<file path="src/rtl/imem_pkg.sv">
// Shared encodings for the instruction-memory arbiter: FSM states, response owner, NOP word.
// Also holds the out-of-range address test used by both requesters.
package imem_pkg;

  typedef enum logic [1:0] {
    ST_FETCH = 2'd0,
    ST_DBG   = 2'd1,
    ST_LOCK  = 2'd2
  } state_t;

  typedef enum logic [1:0] {
    OWN_NONE   = 2'd0,
    OWN_IF     = 2'd1,
    OWN_DBG_RD = 2'd2,
    OWN_DBG_WR = 2'd3
  } owner_t;

  localparam logic [31:0] NOP = 32'h00000013;

  // True when any byte-address bit above the word index is set.
  function automatic logic addr_oor(input logic [31:0] addr, input int aw);
    return (addr >> (aw + 2)) != 32'd0;
  endfunction

endpackage

</file>
<file path="src/rtl/imem_starve_ctr.sv">
// Counts consecutive denied debug-request cycles, saturating at STARVE_MAX.
// Latency: count visible the cycle after a denial; clears on grant or idle request.
// Backpressure: none, free-running observer of req/gnt.
module imem_starve_ctr #(
  parameter int STARVE_MAX = 4,
  parameter int CW         = $clog2(STARVE_MAX + 1)
) (
  input  logic clk,
  input  logic rst,
  input  logic dbg_req,
  input  logic dbg_gnt,
  output logic starved
);

  logic [CW-1:0] cnt;

  always_ff @(posedge clk or negedge rst) begin
    if (!rst) begin
      cnt <= '0;
    end else if (dbg_req && !dbg_gnt) begin
      if (cnt != CW'(STARVE_MAX)) cnt <= cnt + 1'b1;
    end else begin
      cnt <= '0;
    end
  end

  assign starved = (cnt == CW'(STARVE_MAX));

endmodule

</file>
<file path="src/rtl/imem_arbiter.sv">
// Shares one synchronous instruction memory between IF fetch and a debug/loader port.
// Latency: grant combinational, read data and rvalid one cycle after grant.
// Backpressure: requester waits while its gnt is low; debug can lock out fetch.
module imem_arbiter
  import imem_pkg::*;
#(
  parameter int ADDR_W     = 8,
  parameter int STARVE_MAX = 4
) (
  input  logic              clk,
  input  logic              rst,
  input  logic              if_req,
  input  logic [31:0]       if_addr,
  output logic              if_gnt,
  output logic              if_rvalid,
  output logic [31:0]       if_rdata,
  input  logic              dbg_req,
  input  logic              dbg_we,
  input  logic              dbg_lock,
  input  logic [31:0]       dbg_addr,
  input  logic [31:0]       dbg_wdata,
  output logic              dbg_gnt,
  output logic              dbg_rvalid,
  output logic              dbg_err,
  output logic [31:0]       dbg_rdata,
  output logic              mem_en,
  output logic              mem_we,
  output logic [ADDR_W-1:0] mem_addr,
  output logic [31:0]       mem_wdata,
  input  logic [31:0]       mem_rdata
);

  state_t      state;
  owner_t      owner;
  logic        err_q;
  logic [31:0] if_hold;
  logic [31:0] dbg_hold;
  logic        starved;
  logic        if_oor;
  logic        dbg_oor;

  assign if_oor  = addr_oor(if_addr, ADDR_W);
  assign dbg_oor = addr_oor(dbg_addr, ADDR_W);

  imem_starve_ctr #(.STARVE_MAX(STARVE_MAX)) u_starve (
    .clk     (clk),
    .rst     (rst),
    .dbg_req (dbg_req),
    .dbg_gnt (dbg_gnt),
    .starved (starved)
  );

  // Grants are suppressed while reset is held so nothing reaches the memory.
  always_comb begin
    if_gnt  = 1'b0;
    dbg_gnt = 1'b0;
    if (rst) begin
      case (state)
        ST_LOCK: dbg_gnt = dbg_req;
        default: begin
          if (if_req && !(starved && dbg_req)) if_gnt = 1'b1;
          else                                 dbg_gnt = dbg_req;
        end
      endcase
    end
  end

  always_comb begin
    mem_en    = 1'b0;
    mem_we    = 1'b0;
    mem_addr  = '0;
    mem_wdata = '0;
    if (if_gnt) begin
      mem_en   = !if_oor;
      mem_addr = if_addr[ADDR_W+1:2];
    end else if (dbg_gnt) begin
      mem_en    = !dbg_oor;
      mem_we    = dbg_we;
      mem_addr  = dbg_addr[ADDR_W+1:2];
      mem_wdata = dbg_wdata;
    end
  end

  always_ff @(posedge clk or negedge rst) begin
    if (!rst) begin
      state    <= ST_FETCH;
      owner    <= OWN_NONE;
      err_q    <= 1'b0;
      if_hold  <= NOP;
      dbg_hold <= '0;
    end else begin
      case (state)
        ST_FETCH: if (dbg_gnt) state <= dbg_lock ? ST_LOCK : ST_DBG;
        ST_DBG:   state <= (dbg_gnt && dbg_lock) ? ST_LOCK : ST_FETCH;
        ST_LOCK:  if (!dbg_lock) state <= ST_FETCH;
        default:  state <= ST_FETCH;
      endcase

      if (if_gnt) begin
        owner <= OWN_IF;
        err_q <= if_oor;
      end else if (dbg_gnt) begin
        owner <= dbg_we ? OWN_DBG_WR : OWN_DBG_RD;
        err_q <= dbg_oor;
      end else begin
        owner <= OWN_NONE;
        err_q <= 1'b0;
      end

      if (owner == OWN_IF)     if_hold  <= if_rdata;
      if (owner == OWN_DBG_RD) dbg_hold <= dbg_rdata;
    end
  end

  assign if_rvalid  = (owner == OWN_IF);
  assign if_rdata   = if_rvalid ? (err_q ? NOP : mem_rdata) : if_hold;
  assign dbg_rvalid = (owner == OWN_DBG_RD);
  assign dbg_err    = ((owner == OWN_DBG_RD) || (owner == OWN_DBG_WR)) && err_q;
  assign dbg_rdata  = dbg_rvalid ? (err_q ? 32'd0 : mem_rdata) : dbg_hold;

endmodule

</file>
<file path="config.mk">
export PLATFORM = asap7
export DESIGN_NAME = imem_arbiter
export DESIGN_NICKNAME = d
export VERILOG_FILES = /design/src/rtl/imem_pkg.sv /design/src/rtl/imem_starve_ctr.sv /design/src/rtl/imem_arbiter.sv
export SDC_FILE = /design/constraint.sdc
export NUM_CORES = 1
export LEC_CHECK = 0
export ABC_CLOCK_PERIOD_IN_PS = 210
export BUFFER_PORTS_ARGS = -buffer_cell BUFx2_ASAP7_75t_R
export CAP_MARGIN = 25
export CELL_PAD_IN_SITES_DETAIL_PLACEMENT = 0
export CELL_PAD_IN_SITES_GLOBAL_PLACEMENT = 1
export CORE_ASPECT_RATIO = 0.5
export CORE_MARGIN = 0.75
export CORE_UTILIZATION = 35
export CORNER = BC
export CTS_BUF_LIST = BUFx8_ASAP7_75t_R
export CTS_CLUSTER_SIZE = 16
export DETAILED_ROUTE_END_ITERATION = 10
export GPL_TIMING_DRIVEN = 0
export PLACE_DENSITY = 0.81
export SLEW_MARGIN = 15
export SYNTH_ARGS = -nofsm -noshare
export SYNTH_HDL_FRONTEND = slang
export SYNTH_SLANG_ARGS = --single-unit
export TNS_END_PERCENT = 1
</file>
<file path="constraint.sdc">
# times in ps, capacitances in fF
create_clock -name clk -period 210 [get_ports clk]
set_input_delay 42 -clock clk [delete_from_list [all_inputs] [get_ports clk]]
set_output_delay 42 -clock clk [all_outputs]
set_load 2 [all_outputs]
</file>
# After elaboration in Yosys (flattened, before gate mapping)
# Cells that the tools add are included.
[totals]
reg_bits = 72
inputBits = 134
output_inout_bits = 111
word_cells = 61
[classes]
addsub = 1
n_eq_ne = 10
mux = 30
reduce_logical = 14
[ops]
columns = ["op", "n"]
rows = [
  ["32-bit two-way mux", 6],
  ["32-bit nonzero test", 2],
  ["8-bit two-way mux", 2],
  ["1-bit two-way mux", 13],
  ["2-bit two-way mux", 6],
  ["2-bit equality test, second input constant", 3],
  ["3-bit two-way mux", 2],
  ["2-bit inequality test, second input constant", 3],
  ["2-bit case mux with 3 select lines", 1],
  ["1-bit logical AND", 5],
  ["2-bit by 1-bit equality test with 1-bit output, second input constant", 2],
  ["1-bit zero test", 4],
  ["3-bit by 1-bit adder with 3-bit output, second input constant", 1],
  ["3-bit equality test, second input constant", 1],
  ["3-bit inequality test, second input constant", 1],
  ["2-bit zero test", 1],
  ["2-bit AND reduction", 1],
  ["1-bit logical OR", 1],
]

# Logic depth before layout (Yosys ltp)
# Gate-level depths: netlist (run 1).
[logic_depth]
ltp_word = 10
depth_mapped = 6

# Hierarchy
# A second synthesis (run 1) with hierarchy kept.
[hier_totals]
cells_unflattened = 455
hier_area_um2 = 58.247
[modules_own_cells]
columns = ["mod", "n_inst", "cells_each", "area_per_inst_um2"]
rows = [
  ["imem_arbiter", 1, 440, 56.016],
  ["imem_starve_ctr", 1, 15, 2.231],
]

# Worst setup path before layout (run 1)
# OpenSTA, ideal clock, no wires.
[synth_path]
kind = "reg-to-output"
startpoint = "reg u_starve.cnt[2]"
endpoint = "out mem_wdata[10]"
t_arrival_ps = 152.6
required_ps = 168.0
slack_ps = 15.4
path_stages_with_launch = 7
path_cell_list = "DFFASRHQNx1 INVx2 AND4x2 OAI21x1 INVx4 BUFx3 AND2x2"
[synth_between]
elab_chain_cells = 9
[synth_lines]
columns = ["element", "line", "source"]
rows = [
  ["from (decl)", "imem_starve_ctr.sv:15", "logic [CW-1:0] cnt;"],
  ["from (signal assigned)", "imem_starve_ctr.sv:21", "if (cnt != CW'(STARVE_MAX)) cnt <= cnt + 1'b1;"],
  ["3-bit equality test (*)", "imem_starve_ctr.sv:27", "assign starved = (cnt == CW'(STARVE_MAX));"],
  ["1-bit logical AND (*)", "imem_arbiter.sv:61", "if (if_req && !(starved && dbg_req)) if_gnt = 1'b1;"],
  ["1-bit zero test (*)", "imem_arbiter.sv:61", ""],
  ["1-bit logical AND (*)", "imem_arbiter.sv:61", ""],
  ["1-bit two-way mux", "imem_arbiter.sv:61", ""],
  ["1-bit two-way mux", "imem_arbiter.sv:58", "case (state)"],
  ["1-bit two-way mux", "imem_arbiter.sv:57", "if (rst) begin"],
  ["32-bit two-way mux", "imem_arbiter.sv:76", "end else if (dbg_gnt) begin"],
  ["32-bit two-way mux (*)", "imem_arbiter.sv:73", "if (if_gnt) begin"],
  ["to (decl)", "imem_arbiter.sv:29", "output logic [31:0] mem_wdata,"],
]
# Mark *: on every way between the ends. The rest lies on a longest branch, timed or not.

# Worst setup path in the final report (run 1)
[layout_path]
startpoint = "reg u_starve.cnt[2]"
endpoint = "out mem_we"
[layout_between]
elab_chain_cells = 9
[layout_lines]
columns = ["element", "line", "source"]
rows = [
  ["3-bit equality test (*)", "imem_starve_ctr.sv:27", ""],
  ["1-bit logical AND (*)", "imem_arbiter.sv:61", ""],
  ["1-bit zero test (*)", "imem_arbiter.sv:61", ""],
  ["1-bit logical AND (*)", "imem_arbiter.sv:61", ""],
  ["1-bit two-way mux", "imem_arbiter.sv:61", ""],
  ["1-bit two-way mux", "imem_arbiter.sv:58", ""],
  ["1-bit two-way mux", "imem_arbiter.sv:57", ""],
  ["1-bit two-way mux", "imem_arbiter.sv:76", ""],
  ["1-bit two-way mux (*)", "imem_arbiter.sv:73", ""],
  ["to (decl)", "imem_arbiter.sv:27", "output logic mem_we,"],
]
# Marks and branches as above.

==> results of run 1 <==
[layout make-up]
| type | instances | area share (%) |
|---|---|---|
| sequential | 72 | 31.2 |
| multi-input combinational | 269 | 28.4 |
| timing repair buffer | 257 | 24.5 |
| buffer | 32 | 3.89 |
| inverter | 75 | 3.87 |
| tie | 72 | 3.60 |
| tap | 66 | 2.20 |
| clock buffer | 9 | 1.80 |
| clock inverter | 6 | 0.384 |
| timing repair inverter | 1 | 0.0834 |
[state kept, by name, summed over array words and instances (netlist names)]
| register | cells |
|---|---|
| u_starve.cnt | 3 |
| if_hold | 32 |
| owner | 2 |
| err_q | 1 |
| state | 2 |
| dbg_hold | 32 |
[repair_timing]
item | 4_1_cts | 5_1_grt
gates cloned | 2 | 0
setup endpoints to repair | 110 | 110
endpoints found under the hold margin | 0 | 3
setup buffers | 8 | 2
hold buffers | 0 | 4
gates resized for setup | 139 | 23
pin swaps | 46 | 19
[critical path, cell delays in order, from the launching register on]
cell and delay (ps):
DFFASRHQNx1 47, INVx2 7, AND4x2 29, OAI21x1 16, INVx4 13, BUFx6f 17
AND2x2 15, BUFx3 13
[placed cells by master, fill, tap and decap left out, drive strengths merged]
cell type	n
AND2	35
AO22	9
OAI21	2
OA21	1
INV	82
OA211	1
TIEHI	72
NOR2	1
OR3	6
NAND2	3
AND3	66
AOI21	6
OR4	6
OR5	4
DFFASRHQN	72
AND4	3
BUF	298
OAI22	1
XOR2	1
AO21	124
[per-layer routing]
metal,GRT usage (%),routed length (µm),vias up
M4,5.41,227,145
M7,0,0,-
M6,0,0,0
M1,-,-,2106
M3,20.4,829,449
M2,19.7,578,2784
M5,3.25,98,0
[path summary, 6_finish.rpt]
kind,to,slack (ps),start,cells past startpoint
max in group asynchronous,if_hold[24],175,rst,2
worst max-delay path,mem_we,-33,u_starve.cnt[2],7
worst min-delay path,dbg_hold[8],12,rst,2
worst max register to register,err_q,51,u_starve.cnt[2],6
min in group clk,state[1],13,dbg_lock,2
worst min register to register,if_hold[4],42,if_hold[4],1
[stage by stage]
| step | std cells | hold slack (ps) |
|---|---|---|
| after floorplan | 520 | 16.2 |
| after global placement | 826 | 41.1 |
| after detailed placement | 828 | 41.7 |
| after CTS | 853 | 3.77 |
| after global routing | 859 | 10.8 |
| final | 859 | 11.8 |
[logic make-up (layout without fill, tap and decap cells)]
kind of cell | count (synthesis) | in the layout | synth area share (%)
buffers and inverters | 107 | 380 | 10.2
xor gates and xnor gates | 1 | 1 | 0.277
DFF | 72 | 72 | 47.1
other | 1 | 72 | 0.0755
AOI/OAI and AO/OA | 144 | 144 | 23.1
and+or+nand+nor | 124 | 124 | 19.2
[report_power, final]
| group | total, W | switching, W | internal (W) | leakage (nW) |
|---|---|---|---|---|
| Combinational | 0.000679 | 0.000316 | 0.000363 | 39.9 |
| Sequential | 0.000565 | 0.0000328 | 0.000533 | 7.97 |
| Clock | 0.000386 | 0.000184 | 0.000202 | 1.55 |
==> results.json, run 1 <==
{
  "outcome": "finished with violations",
  "violations": "negative setup slack",
  "synth_top_area_share_pct": 47.1,
  "power.density_mw_per_mm2": 18700,
  "multi_input_area_um2": 24.8,
  "fin_tns_setup_ps": -2855,
  "worstPathRequired_ps": 168,
  "finish.instance_area_um2": 87.4,
  "die_h_um": 10.6,
  "die_area_um2": 209,
  "dr_total_vias": 5484,
  "hp-class": "input pin to async pin",
  "drc": 0,
  "critical_path_class": "register to output port",
  "diodes": 0,
  "die_w_um": 19.7,
  "period_share_pct": 116,
  "synth-seq-cells": 72,
  "synth-seq-area-share_pct": 47.1,
  "gp_congestion": 0.580,
  "syn2layout_area_growth_pct": 50.8,
  "netlist_area_um2": 58.0,
  "worst_pin_slew_ps": 38.5,
  "ios": 245,
  "drive_above_1_share_pct": 45.5,
  "yosysMostFrequentCell": "AO21x1",
  "fin_worst_skew_ps": 2.44,
  "io_buffers": 240,
  "dp_slack_ps": -51.2,
  "start_kind": "register",
  "grt_setup_unrepaired": "true",
  "synthTopCellsByArea": "DFFASRHQNx1, AO21x1, AND3x1",
  "synth_cell_types": 27,
  "fin_crit_ps": 243,
  "synth_common_cells": "AO21x1, INVx1, DFFASRHQNx1",
  "critical_path.endpoint_type": "output port",
  "ir_drop_mv": 4.83,
  "setup_ws_ps": -33.0,
  "path_clk_slew_ps": 12,
  "synthFlopType": "DFFASRHQNx1",
  "grt_usage_pct": 9.95,
  "drtIter0Drc": 128,
  "cts.sinks": 72,
  "synthArstFlopShare_pct": 100,
  "regArea_um2": 27.3,
  "layout.nets": 923,
  "routedWlPerCell_um": 2.02,
  "grt_pass1_wl_um": 2630,
  "fill_cells": 941,
  "routed_wl_um": 1730,
  "final_util_pct": 54.1,
  "overflow": 0,
  "ant_nets": 0,
  "crit_fanout": 11,
  "p_leak_nw": 49.4,
  "yosysWarnings": 1,
  "placementRows": 33,
  "grt_pass1_vias": 5485,
  "grt_max_degree": 37,
  "clk_latency_ps": 40,
  "final-hold-violation-count": 0,
  "coreArea_um2": 162,
  "drv_slew": 0,
  "via_per_inst": 6.38,
  "htree_levels": 3,
  "clock.fmax_mhz": 4110,
  "cap_violations": 0,
  "setup-violations-final": 108,
  "cts_tree": "done",
  "synth_cells": 449,
  "drt_pass1_iterations": 3,
  "p_total_w": 0.00163,
  "cts-root-buf": "BUFx8",
  "cts_buffers": 9,
  "start_util_pct": 35.8,
  "synth_area_leader_cell": "DFFASRHQNx1",
  "place_area_um2": 81.1,
  "syn_avg_cell_area_um2": 0.129,
  "slew_headroom_pct": 88.0,
  "cts_buffer_depth": 2,
  "crit_arrival_ps": 201,
  "hpwl_um": 1380
}
(Power assumes the default switching activity.)
==> inputs of run 2 (changes only) <==
--- a/config.mk
+++ b/config.mk
@@ -5,7 +5,7 @@
 export SDC_FILE = /design/constraint.sdc
 export NUM_CORES = 1
 export LEC_CHECK = 0
-export ABC_CLOCK_PERIOD_IN_PS = 210
+export ABC_CLOCK_PERIOD_IN_PS = 250
 export BUFFER_PORTS_ARGS = -buffer_cell BUFx2_ASAP7_75t_R
 export CAP_MARGIN = 25
 export CELL_PAD_IN_SITES_DETAIL_PLACEMENT = 0
==> constraint.sdc (replaced) <==
# times in ps, capacitances in fF
create_clock -name clk -period 250 [get_ports clk]
set_input_delay 12.5 -clock clk [delete_from_list [all_inputs] [get_ports clk]]
set_output_delay 12.5 -clock clk [all_outputs]
set_load 2 [all_outputs]
==> run 2 against run 1 <==
Net effect:
- the flow now finishes without violations
- clock power down 16%
- critical endpoint is now mem_wdata[20]
- highest routed layer unchanged
- worst setup slack better by 50 ps
- clock skew shrank 0.073 ps
- combinational power down 22%
- flip-flop and latch count did not move
- utilization down 0.80 points
- die area unchanged
- design area is 1.5% lower
- sequential share of layout area increased by 0.47 points
==> results.json, run 2 (synthesized netlist as in run 1, its figures left out) <==
{
  "outcome": "finished clean",
  "hpwl_um": 1380,
  "htree_levels": 3,
  "regArea_um2": 27.3,
  "layout.nets": 949,
  "cts_buffer_depth": 2,
  "worst_path_max_delay_cell": "DFFASRHQNx1",
  "gp_congestion": 0.580,
  "ant_nets": 0,
  "final-hold-violation-count": 0,
  "dr_total_vias": 5605,
  "syn2layout_area_growth_pct": 48.6,
  "ir_drop_mv": 4.01,
  "post_cts_resized": 0,
  "clk_latency_ps": 40,
  "r2r_cells": 6,
  "die_h_um": 10.6,
  "drv_slew": 0,
  "grt_usage_pct": 10.0,
  "start_util_pct": 35.8,
  "via_per_inst": 6.33,
  "largestRegisters": "dbg_hold (32), if_hold (32), u_starve.cnt (3)",
  "io_buffers": 240,
  "cts.sinks": 72,
  "drive_above_1_share_pct": 46.0,
  "cts_buffers": 9,
  "placementRows": 33,
  "diodes": 0,
  "worstPathRequired_ps": 238,
  "grt_pass1_vias": 5640,
  "final_util_pct": 53.3,
  "coreArea_um2": 162,
  "multi_input_area_um2": 24.7,
  "cts_setup_buffers": 0,
  "final_common_cell": "BUFx2",
  "hold_start": "dbg_lock",
  "worst_pin_slew_ps": 44.8,
  "crit_fanout": 10,
  "grt_pass1_wl_um": 2660,
  "drc": 0,
  "grt_max_degree": 37,
  "r2r_start": "u_starve.cnt[2]",
  "setup-violations-final": 0,
  "power.density_mw_per_mm2": 15500,
  "drt_pass1_iterations": 5,
  "placedCellCount": 828,
  "critPathCapture": "mem_wdata[20]",
  "overflow": 0,
  "routed_wl_um": 1730,
  "fill_cells": 964,
  "grt_setup_unrepaired": "false",
  "critical-path-max-stage-delay_ps": 52,
  "die_w_um": 19.7,
  "cts-root-buf": "BUFx8",
  "critPathLaunch": "u_starve.cnt[2]",
  "p_leak_nw": 44.8,
  "ios": 245,
  "stdcell_count": 885,
  "start_kind": "register",
  "drtIter0Drc": 194,
  "clock.fmax_mhz": 4300,
  "crit_chain": "INVx2, AND4x2, OAI21x1, INVx4, BUFx3, AND2x2, BUFx2",
  "critical_path_class": "register to output port",
  "die_area_um2": 209,
  "period_share_pct": 93.1,
  "fin_crit_ps": 233,
  "routedWlPerCell_um": 1.95,
  "cts_tree": "done",
  "hp-class": "input pin to register",
  "crit_arrival_ps": 220,
  "fin_worst_skew_ps": 2.37,
  "regToRegSetupSlack_ps": 76,
  "crit_family": "buffers and inverters",
  "cp.buffers_inverters": 4,
  "cap_violations": 0,
  "critical_path.endpoint_type": "output port",
  "crit_cells": 7,
  "path_clk_slew_ps": 12,
  "slew_headroom_pct": 86.0,
  "r2r-end": "err_q",
  "final_cell_mix": "BUFx2, AO21x1, INVx1"
}
==> run 2: cell count changes in the layout (fill, tap and decap cells not counted), sizes merged <==
cell | before | now
BUF | 298 | 325
INV | 82 | 81
==> run 2: how the worst min path moves through the flow <==
stage | end | cells past startpoint
4_1_cts | state[1] | 4
2_1_floorplan | if_hold[0] | 0
6_report | state[1] | 4
5_1_grt | state[1] | 4
3_3_place_gp | state[1] | 2
3_5_place_dp | dbg_hold[4] | 1
==> run 2: cell type report <==
| type | instances | area share, % |
|---|---|---|
| Inverter | 75 | 3.88 |
| Buffer | 32 | 3.01 |
| Clock inverter | 6 | 0.390 |
| Multi-Input combinational cell | 269 | 28.7 |
| Tie cell | 72 | 3.66 |
| Timing Repair Buffer | 284 | 24.6 |
| Tap cell | 66 | 2.24 |
| Clock buffer | 9 | 1.83 |
| Sequential cell | 72 | 31.7 |
==> run 2: per-stage QoR <==
step	hold slack (ps)	area, µm²	power [W]	setup slack, ps	TNS, ps
2_1_floorplan	-13.3	61.1	0.000804	84.9	0
6_report	7.46	86.1	0.00133	17.3	0
4_1_cts	5.72	86.1	0.00134	17.7	0
3_5_place_dp	21.8	81.1	0.00100	47.8	0
3_3_place_gp	25.5	80.5	0.000994	-10.6	-342
5_1_grt	6.62	86.1	0.00138	9.82	0
==> run 2: worst register-to-register path: stages, from the launching register on <==
cell and delay (ps):
DFFASRHQNx1 52, INVx2 9, AND4x2 30, OAI21x1 21, INVx4 16, BUFx6f 18, AO22x2 17
==> run 2: what timing repair did <==
| action | 4_1_cts | 5_1_grt |
|---|---|---|
| endpoints found under the setup margin | 0 | 0 |
| hold endpoints to repair | 81 | 0 |
| hold buffers | 42 | 0 |
==> run 2: where the power goes <==
part           leakage [nW]  switching (W)  total, W  internal (W)
combinational          35.3       0.000260  0.000530      0.000270
sequential             7.97      0.0000289  0.000476      0.000447
clock                  1.55       0.000155  0.000324      0.000170
==> run 2: metal layers <==
metal  up-vias  GRT usage, %  share of wire (%)  routed length (µm)
M7           -             0                  0                   0
M6           0             0                  0                   0
M5           0          2.88                5.4                  94
M4         141          5.39                 12                 211
M3         411          20.6                 47                 817
M2        2895          20.1                 35                 606
M1        2158             -                  -                   -
==> inputs of run 3 (changes only) <==
--- a/config.mk
+++ b/config.mk
@@ -6,19 +6,19 @@
 export NUM_CORES = 1
 export LEC_CHECK = 0
 export ABC_CLOCK_PERIOD_IN_PS = 250
-export BUFFER_PORTS_ARGS = -buffer_cell BUFx2_ASAP7_75t_R
 export CAP_MARGIN = 25
 export CELL_PAD_IN_SITES_DETAIL_PLACEMENT = 0
 export CELL_PAD_IN_SITES_GLOBAL_PLACEMENT = 1
 export CORE_ASPECT_RATIO = 0.5
 export CORE_MARGIN = 0.75
-export CORE_UTILIZATION = 35
+export CORE_UTILIZATION = 48
 export CORNER = BC
 export CTS_BUF_LIST = BUFx8_ASAP7_75t_R
 export CTS_CLUSTER_SIZE = 16
 export DETAILED_ROUTE_END_ITERATION = 10
+export DONT_BUFFER_PORTS = 1
 export GPL_TIMING_DRIVEN = 0
-export PLACE_DENSITY = 0.81
+export PLACE_DENSITY = 0.82
 export SLEW_MARGIN = 15
 export SYNTH_ARGS = -nofsm -noshare
 export SYNTH_HDL_FRONTEND = slang
==> run 3 against run 2 <==
Net effect:
- the flow now finishes with violations (negative hold slack)
- wire length is 3.4% lower
- flip-flop and latch count unchanged
- clock power grew 6%
- utilization increased by 9.4 points
- clock-buffer cell count unchanged
- via count down 9.9%
- hold slack worse by 7.5 ps
- critical path depth shrank 2
- sequential power about the same
- maximum frequency rose by 4.7%
- first-iteration DRC count down 51%
- clock skew rose by 0.56 ps
- critical path type unchanged
- critical endpoint is now mem_wdata[30]
- highest routed layer unchanged
==> results.json, run 3 (synthesized netlist as in run 1, its figures left out) <==
{
  "r2r_cells": 7,
  "fill_cells": 681,
  "grt_pass1_wl_um": 2480,
  "switchingPower_w": 0.000429,
  "cts.sinks": 72,
  "hold_start": "dbg_req",
  "pwr-share-clk_pct": 27.9,
  "start_util_pct": 49.5,
  "critical_path.endpoint_type": "output port",
  "m2_length_um": 569,
  "final_cell_mix": "BUFx2, AO21x1, INVx1",
  "die_w_um": 17.0,
  "min_path_cells": 3,
  "hold-path-endpoint": "u_starve.cnt[1]",
  "intPower_w": 0.000800,
  "dr_total_vias": 5050,
  "critical-path-max-stage-delay_ps": 55,
  "grt_setup_unrepaired": "false",
  "routedWlPerCell_um": 2.38,
  "route.m4.wl_um": 248,
  "power.density_mw_per_mm2": 16800,
  "period_share_pct": 88.9,
  "coreArea_um2": 117,
  "drv_slew": 0,
  "final_util_pct": 62.6,
  "path_clk_slew_ps": 14,
  "hpwl_um": 1220,
  "cts-root-buf": "BUFx8",
  "setup-violations-final": 0,
  "power_frac_comb_pct": 33.4,
  "gp_congestion": 0.681,
  "routed-wl-m3_um": 743,
  "final_common_cell": "BUFx2",
  "grt_usage_pct": 12.8,
  "fin_worst_skew_ps": 2.93,
  "r2r-end": "dbg_hold[25]",
  "crit_fanout": 11,
  "worst_pin_slew_ps": 70.0,
  "worstPathRequired_ps": 238,
  "largestRegisters": "dbg_hold (32), if_hold (32), u_starve.cnt (3)",
  "drt_pass1_iterations": 4,
  "cts_buffer_depth": 2,
  "p_leak_nw": 37.2,
  "critical_path_class": "register to output port",
  "ir_drop_mv": 4.88,
  "cap_violations": 0,
  "diodes": 0,
  "place_area_um2": 62.7,
  "cts_setup_buffers": 0,
  "crit_chain": "AND4x2, OAI21x1, INVx4, BUFx6f, AND2x2",
  "postCtsHoldBufs": 106,
  "die_h_um": 9.27,
  "r2r_start": "owner[1]",
  "regToRegSetupSlack_ps": 66,
  "violations": "negative hold slack",
  "clk_latency_ps": 42,
  "final-hold-violation-count": 1,
  "post_cts_resized": 0,
  "top_layer_used": "M5",
  "grt_max_degree": 74,
  "clock.fmax_mhz": 4500,
  "dp_slack_ps": 73.4,
  "crit_arrival_ps": 210,
  "drc": 0,
  "worst_path_max_delay_cell": "DFFASRHQNx1",
  "pwr-share-seq_pct": 38.7,
  "die_area_um2": 158,
  "overflow": 0,
  "finish.instance_area_um2": 73.4,
  "syn2layout_area_growth_pct": 26.6,
  "start_kind": "register",
  "ios": 245,
  "ant_nets": 0,
  "swShare_pct": 34.9,
  "setup_ws_ps": 27.7,
  "layout.nets": 777,
  "cts_buffers": 9,
  "fin_tns_setup_ps": 0,
  "io_buffers": 0,
  "cts_tree": "done",
  "via_per_inst": 7.19,
  "outcome": "finished with violations",
  "fin_crit_ps": 222,
  "drtIter0Drc": 96,
  "hp-class": "input pin to register",
  "placementRows": 28,
  "slew_headroom_pct": 78.1,
  "routed_wl_um": 1670,
  "drive_above_1_share_pct": 31.7,
  "worst_hold_slack_ps": -0.0349,
  "grt_pass1_vias": 4764,
  "htree_levels": 3
}
-- run 3: cell types whose count changed in the layout (fill, tap and decap cells not counted), sizes merged --
cell	before	now
BUF	325	153
INV	81	80
-- run 3: power by group through the flow --
stage | clock [W] | combinational, W | sequential (W)
2_1_floorplan | 0 | 0.000324 | 0.000481
3_3_place_gp | 0 | 0.000358 | 0.000482
3_5_place_dp | 0 | 0.000359 | 0.000483
4_1_cts | 0.000345 | 0.000405 | 0.000477
5_1_grt | 0.000358 | 0.000432 | 0.000480
6_report | 0.000342 | 0.000411 | 0.000476
-- run 3: layout make-up --
cell class,instances,area [µm²],share of cell area (%)
repair buffers,112,8.66,11.8
flip-flops and latches,72,27.3,37.2
inverters,75,3.34,4.55
clock inverters,5,0.423,0.576
clock buffers,9,1.57,2.15
plain buffers,32,2.60,3.54
tie cells,72,3.15,4.29
multi-input cells,269,24.7,33.7
well taps,56,1.63,2.23
-- run 3: critical path, delay by kind of cell, from the launching register on --
family | cells | cell delay (ps)
AND/OR/NAND/NOR | 2 | 55
buffers and inverters | 2 | 33
AO/OA/AOI/OAI | 1 | 20
flip-flops | 1 | 55
-- run 3: layer usage --
layer,GRT usage (%),up-vias
M4,7.60,162
M6,0,0
M5,4.94,0
M3,23.5,484
M7,0,-
M1,-,1813
M2,27.2,2591
-- run 3: how the worst max path moves through the flow --
stage / startpoint / endpoint / slack, ps / depth (start not counted)
3_5_place_dp: u_starve.cnt[2] / mem_wdata[30] / 73 / 6
3_3_place_gp: u_starve.cnt[2] / mem_wdata[30] / 75 / 6
5_1_grt: u_starve.cnt[0] / mem_wdata[30] / 20 / 5
4_1_cts: rst / mem_addr[0] / 5 / 6
2_1_floorplan: u_starve.cnt[2] / mem_wdata[10] / 85 / 6
6_report: u_starve.cnt[0] / mem_wdata[30] / 28 / 5
-- run 3: stage by stage --
stage	total power, W	instances
4_1_cts	0.00123	696
6_report	0.00123	702
3_5_place_dp	0.000842	576
5_1_grt	0.00127	702
3_3_place_gp	0.000840	576
2_1_floorplan	0.000804	520
